### src/rtl/weight_loader_pkg.sv
// Shared defaults and FSM encoding for the weight loader.
// Also holds the helper that clamps the requested row count to a legal range.
package weight_loader_pkg;

    localparam int unsigned N_DEFAULT     = 40;
    localparam int unsigned NDATA_DEFAULT = 24;
    localparam int unsigned NADDR_DEFAULT = 9;
    localparam int unsigned DEPTH_DEFAULT = 225;

    typedef enum logic [1:0] {
        ST_IDLE  = 2'd0,
        ST_FILL  = 2'd1,
        ST_WRITE = 2'd2,
        ST_DONE  = 2'd3
    } state_e;

    // Zero or an over-range request means "load the whole half-slice".
    function automatic int unsigned effective_rows(input logic [7:0] nrows,
                                                   input int unsigned depth);
        if (nrows == 8'd0 || 32'(nrows) > depth) begin
            return depth;
        end
        return 32'(nrows);
    endfunction

endpackage

### src/rtl/weight_loader.sv
// Collects a stream of weight words into N-lane rows and writes each completed
// row to the weight memory at consecutive row addresses of the selected slice.
module weight_loader
    import weight_loader_pkg::*;
#(
    parameter int unsigned N     = N_DEFAULT,
    parameter int unsigned Ndata = NDATA_DEFAULT,
    parameter int unsigned Naddr = NADDR_DEFAULT,
    parameter int unsigned DEPTH = DEPTH_DEFAULT
) (
    input  logic                 clk,
    input  logic                 rst,
    input  logic                 start,
    input  logic [1:0]           slc,
    input  logic [7:0]           nrows,
    input  logic [Ndata-1:0]     din,
    input  logic                 din_valid,
    output logic                 din_ready,
    output logic [Ndata*N-1:0]   out,
    output logic [Naddr-2:0]     wraddr,
    output logic [1:0]           wrslc,
    output logic                 wren,
    output logic                 busy,
    output logic                 done
);

    localparam int unsigned LW = (N > 1) ? $clog2(N) : 1;
    localparam int unsigned RW = Naddr - 1;
    localparam logic [LW-1:0] LAST_LANE = LW'(N - 1);

    state_e                    state_q, state_d;
    logic [LW-1:0]             lane_q, lane_d;
    logic [RW-1:0]             row_q, row_d;
    logic [RW-1:0]             last_row_q, last_row_d;
    logic [1:0]                slc_q, slc_d;
    logic [N-1:0][Ndata-1:0]   row_buf_q;
    logic [N-1:0][Ndata-1:0]   row_full;
    logic [N-1:0][Ndata-1:0]   out_q, out_d;
    logic [RW-1:0]             wraddr_q, wraddr_d;
    logic [1:0]                wrslc_q, wrslc_d;

    logic accept;
    logic row_complete;
    logic last_row;

    assign accept       = (state_q == ST_FILL) && din_valid;
    assign row_complete = accept && (lane_q == LAST_LANE);
    assign last_row     = (row_q == last_row_q);

    // ------------------------------------------------------------------
    // FSM: state register
    // ------------------------------------------------------------------
    // NOTE: sequential state uses non-blocking assignments so every register
    // samples the pre-edge values regardless of block ordering.
    always_ff @(posedge clk or negedge rst) begin
        if (!rst) begin
            state_q <= ST_IDLE;
        end else begin
            state_q <= state_d;
        end
    end

    // FSM: next-state logic
    // NOTE: every combinationally assigned signal gets a default first so no
    // path through the block leaves it unassigned and infers a latch.
    always_comb begin
        state_d = state_q;
        unique case (state_q)
            ST_IDLE:  if (start) state_d = ST_FILL;
            ST_FILL:  if (row_complete) state_d = ST_WRITE;
            ST_WRITE: state_d = last_row ? ST_DONE : ST_FILL;
            ST_DONE:  state_d = ST_IDLE;
            default:  state_d = ST_IDLE;
        endcase
    end

    // FSM: outputs decoded from the registered state only
    always_comb begin
        din_ready = (state_q == ST_FILL);
        wren      = (state_q == ST_WRITE);
        busy      = (state_q != ST_IDLE);
        done      = (state_q == ST_DONE);
    end

    // ------------------------------------------------------------------
    // Datapath
    // ------------------------------------------------------------------
    always_comb begin
        row_full         = row_buf_q;
        row_full[lane_q] = din;
    end

    always_comb begin
        lane_d     = lane_q;
        row_d      = row_q;
        last_row_d = last_row_q;
        slc_d      = slc_q;
        out_d      = out_q;
        wraddr_d   = wraddr_q;
        wrslc_d    = wrslc_q;

        if (state_q == ST_IDLE && start) begin
            slc_d      = slc;
            last_row_d = RW'(effective_rows(nrows, DEPTH) - 1);
            row_d      = '0;
            lane_d     = '0;
        end

        if (accept) begin
            lane_d = row_complete ? '0 : lane_q + 1'b1;
        end

        // The write-side registers are loaded together with the final lane so
        // they present the complete row during the single WRITE cycle.
        if (row_complete) begin
            out_d    = row_full;
            wraddr_d = row_q;
            wrslc_d  = slc_q;
        end

        if (state_q == ST_WRITE) begin
            row_d = row_q + 1'b1;
        end
    end

    always_ff @(posedge clk or negedge rst) begin
        if (!rst) begin
            lane_q     <= '0;
            row_q      <= '0;
            last_row_q <= '0;
            slc_q      <= '0;
            out_q      <= '0;
            wraddr_q   <= '0;
            wrslc_q    <= '0;
        end else begin
            lane_q     <= lane_d;
            row_q      <= row_d;
            last_row_q <= last_row_d;
            slc_q      <= slc_d;
            out_q      <= out_d;
            wraddr_q   <= wraddr_d;
            wrslc_q    <= wrslc_d;
        end
    end

    // NOTE: the lane buffer is deliberately not reset; every lane is rewritten
    // before a row is consumed, so reset would only add fan-out.
    always_ff @(posedge clk) begin
        if (accept) begin
            row_buf_q[lane_q] <= din;
        end
    end

    assign out    = out_q;
    assign wraddr = wraddr_q;
    assign wrslc  = wrslc_q;

endmodule

### config.mk
export PLATFORM = asap7
export DESIGN_NAME = weight_loader
export DESIGN_NICKNAME = d
export VERILOG_FILES = /design/src/rtl/weight_loader_pkg.sv /design/src/rtl/weight_loader.sv
export SDC_FILE = /design/constraint.sdc
export NUM_CORES = 2
export LEC_CHECK = 0
export BUFFER_PORTS_ARGS = -buffer_cell BUFx2_ASAP7_75t_R
export CORE_MARGIN = 3
export CORE_UTILIZATION = 45
export CORNER = BC
export DETAILED_ROUTE_END_ITERATION = 8
export GPL_TIMING_DRIVEN = 0
export PLACE_DENSITY = 0.65
export SKIP_CTS_REPAIR_TIMING = 1
export SLEW_MARGIN = 20
export SYNTH_ARGS = -nofsm -noshare
export SYNTH_HDL_FRONTEND = slang
export SYNTH_SLANG_ARGS = --single-unit
export TNS_END_PERCENT = 10
### constraint.sdc
# times in ps, capacitances in fF
create_clock -name clk -period 440 [get_ports clk]
set_input_delay 66 -clock clk [delete_from_list [all_inputs] [get_ports clk]]
set_output_delay 66 -clock clk [all_outputs]
set_load 1 [all_outputs]
==> results.cfg <==
[outcome]
outcome = completed

[worst_setup_path]
r2r_cells = 11
max_stage_delay_ps = 39
cp_cell_sequence = BUFx2, BUFx8, BUFx16f, BUFx16f, BUFx16f, BUFx16f, BUFx16f, BUFx16f, BUFx16f, BUFx16f
rrSetupSlack_ps = 107
slowest_stage = BUFx16f
crit_path_end_kind = async pin
cp.arrival_ps = 531
path_common_cell = BUFx16f
r2r_start = state_q[1]$_DFFE_PN0P_
worstSetupStartpointType = input pin
worstPathRequired_ps = 552
worstSetupPathType = input pin to async pin
r2r_end = out[342]$_DFFE_PN0P_
worst-path-max-fanout = 100

[logic_synthesis]
yosysTopAreaCell = DFFASRHQNx1
yosysSeqAreaShare_pct = 51.1
synth_compound_area_share_pct = 23.8
ys_ff_latch = 1932
synth.distinct_cells = 33
synth_top_flop_cell = DFFASRHQNx1
synth_fa_ha_area_share_pct = 0
synth_comb_area_leader = compound AO/OA/AOI/OAI gates
synth_area_um2 = 1270
synth_xor_area_share_pct = 0.113
synth.top_cell.area_share_pct = 29.6
synth_area_per_cell_um2 = 0.139
ys_warn_count = 1
synthCells = 9161
synth_async_sr_flop_share_pct = 51.6
synthTopCellsByArea = DFFASRHQNx1 30%, DFFHQNx1 21%, AO21x1 8.6%
synthSimpleGateAreaFrac_pct = 16.2

[cells_and_area]
area_delta_synth_final_pct = 15.5
num_antenna_cells = 0
final_layout_size_suffix_gt1_share_pct = 30.4
nets = 11338
fill_cells = 14577

[drt]
drt.antenna.violating_nets = 0
wl_m3_um = 22200
avgRoutedWirePerCell_um = 4.03
dr.pass1.iters = 6
first_iter_violations = 2732
dr_total_vias = 98974
wl_m2_um = 15800
wirelength_um = 48200
dr_wl_m4_um = 7940
routed_via_density = 8.26
drcViolationCount = 0

[placed_design]
portBuffers = 1011
hpwl_um = 35300
gp_congestion = 0.626

[sta]
post-route-min-period_ps = 419
period_share_pct = 95.3
worst_pin_slew_ps = 293
max_freq_mhz = 2390
finalMaxSlewViolations = 0
fin_skew_ps = 14.2
hold_viol_final = 0
setup_viol = 0
rsz0062_at_grt = false
whs_ps = 7.86
max-slew-margin-rel_pct = 8.31

[die]
ioPinCount = 1012
rows = 196
die_w_um = 59.2
core_um2 = 2810
die_h_um = 59.2
die_area_um2 = 3510
initial_core_util_pct = 45.3

[power_and_ir_drop]
irDropWorstVdd_mv = 7.03
p_leak_uw = 0.949
total_power_uw = 17800
power_density_nw_per_um2 = 12100

[clock_network]
cts_inserted_buffers = 100
htree_levels = 3
root_buffer = BUFx16f
clk_path_buf_depth = 3
cts_tree = done
clk_latency_ps = 98
path_clk_slew_ps = 14
clock-sinks = 1932

[min_path]
whs_path_depth = 4
hold_class = input pin to register
hold_path_end = last_row_q[7]$_DFFE_PN0P_
min_from = nrows[6]

[global_routing]
grt_overflow = 0
grt_pass1_wl_um = 63100
grt_use_total_pct = 15.6
grt_pass1_vias = 81192
grt_max_degree = 101

[job]
drv_cap = 0
==> how the worst max path moves through the flow <==
stage,startpoint,to
6_report,rst,out[152]$_DFFE_PN0P_
5_1_grt,rst,out[152]$_DFFE_PN0P_
4_1_cts,state_q[0]$_DFFE_PN0P_,out[455]$_DFFE_PN0P_
3_5_place_dp,rst,out[148]$_DFFE_PN0P_
3_3_place_gp,rst,out[148]$_DFFE_PN0P_
2_1_floorplan,din_valid,out[327]$_DFFE_PN0P_
==> logic make-up (layout without fill, tap and decap cells) <==
| kind of cell | Yosys count | in the layout |
|---|---|---|
| AO/OA/AOI/OAI | 2982 | 2982 |
| XOR/XNOR | 9 | 9 |
| buffers and inverters | 1884 | 3115 |
| flip-flops | 1932 | 1932 |
| other | 1 | 996 |
| AND/OR/NAND/NOR | 2353 | 2353 |
==> state kept, by name, indices dropped and copies added, names as in the netlist <==
signal      cells
lane_q          6
last_row_q      8
out           960
row_buf_q     936
row_q           8
slc_q           2
state_q         2
wraddr          8
wrslc           2
==> where the power goes <==
group	leakage (uW)	switching (uW)	internal [uW]
combinational	0.641	1750	1680
clock	0.0558	2500	3570
sequential	0.252	735	7530
total	0.949	4990	12800
==> metrics by stage <==
stage / setup slack [ps] / utilization, % / instance area, um2 / setup TNS (ps) / cells
final: 20.8 / 52.3 / 1470 / 0 / 11977
after CTS: 108 / 52.2 / 1470 / 0 / 11958
after global routing: 6.29 / 52.3 / 1470 / 0 / 11977
after global placement: -1227 / 50.1 / 1410 / -937323 / 11757
after floorplan: 204 / - / 1320 / 0 / 10156
after detailed placement: 31.1 / 50.2 / 1410 / 0 / 11769
==> placed cells by master, fill, tap and decap left out, drive strengths merged, types with 577 or more instances in the layout <==
master	n
BUF	2031
AO21	1247
NAND2	1082
INV	1079
DFFASRHQN	996
TIEHI	996
NOR2	965
DFFHQN	936
OA21	592
AOI21	577
==> metal layers <==
metal  vias to the layer above  track usage [%]  share of wire, %
M7                           -                0                 0
M6                           0                0             0.033
M5                          18             3.91               4.5
M4                        1214             7.87                16
M3                        9376             30.8                46
M2                       55713             34.2                33
M1                       32653                -                 -
==> worst max-delay path: cells and delay by family <==
family	cells	cell delay, ps
buf+inv	10	216
==> cell type report <==
type	instances	area [um2]	share of cell area, %
Buffer	843	66.4	4.51
Clock buffer	146	51.5	3.50
Clock inverter	43	5.02	0.341
Inverter	1041	45.6	3.10
Multi-Input combinational cell	5344	511	34.8
Sequential cell	1932	651	44.2
Tap cell	590	17.2	1.17
Tie cell	996	43.6	2.96
Timing Repair Buffer	1042	80.1	5.44
==> Yosys cell counts (2+ instances only) <==
library cell,number
BUFx3,160
OA211x2,555
AOI21x1,577
BUFx2,664
OR5x1,17
INVx2,4
BUFx6f,6
AO21x1,1247
NAND2x1,1082
OR3x1,9
BUFx12f,11
OAI21x1,5
OR2x2,174
DFFHQNx1,936
DFFASRHQNx1,996
AO32x1,2
AND5x1,5
XNOR2x2,9
AND3x1,20
OR4x1,5
INVx1,1037
OA21x2,592
AND4x1,17
AND2x2,57
NOR2x1,965
BUFx4f,2
No activity file was read; power rests on OpenSTA's default activity.
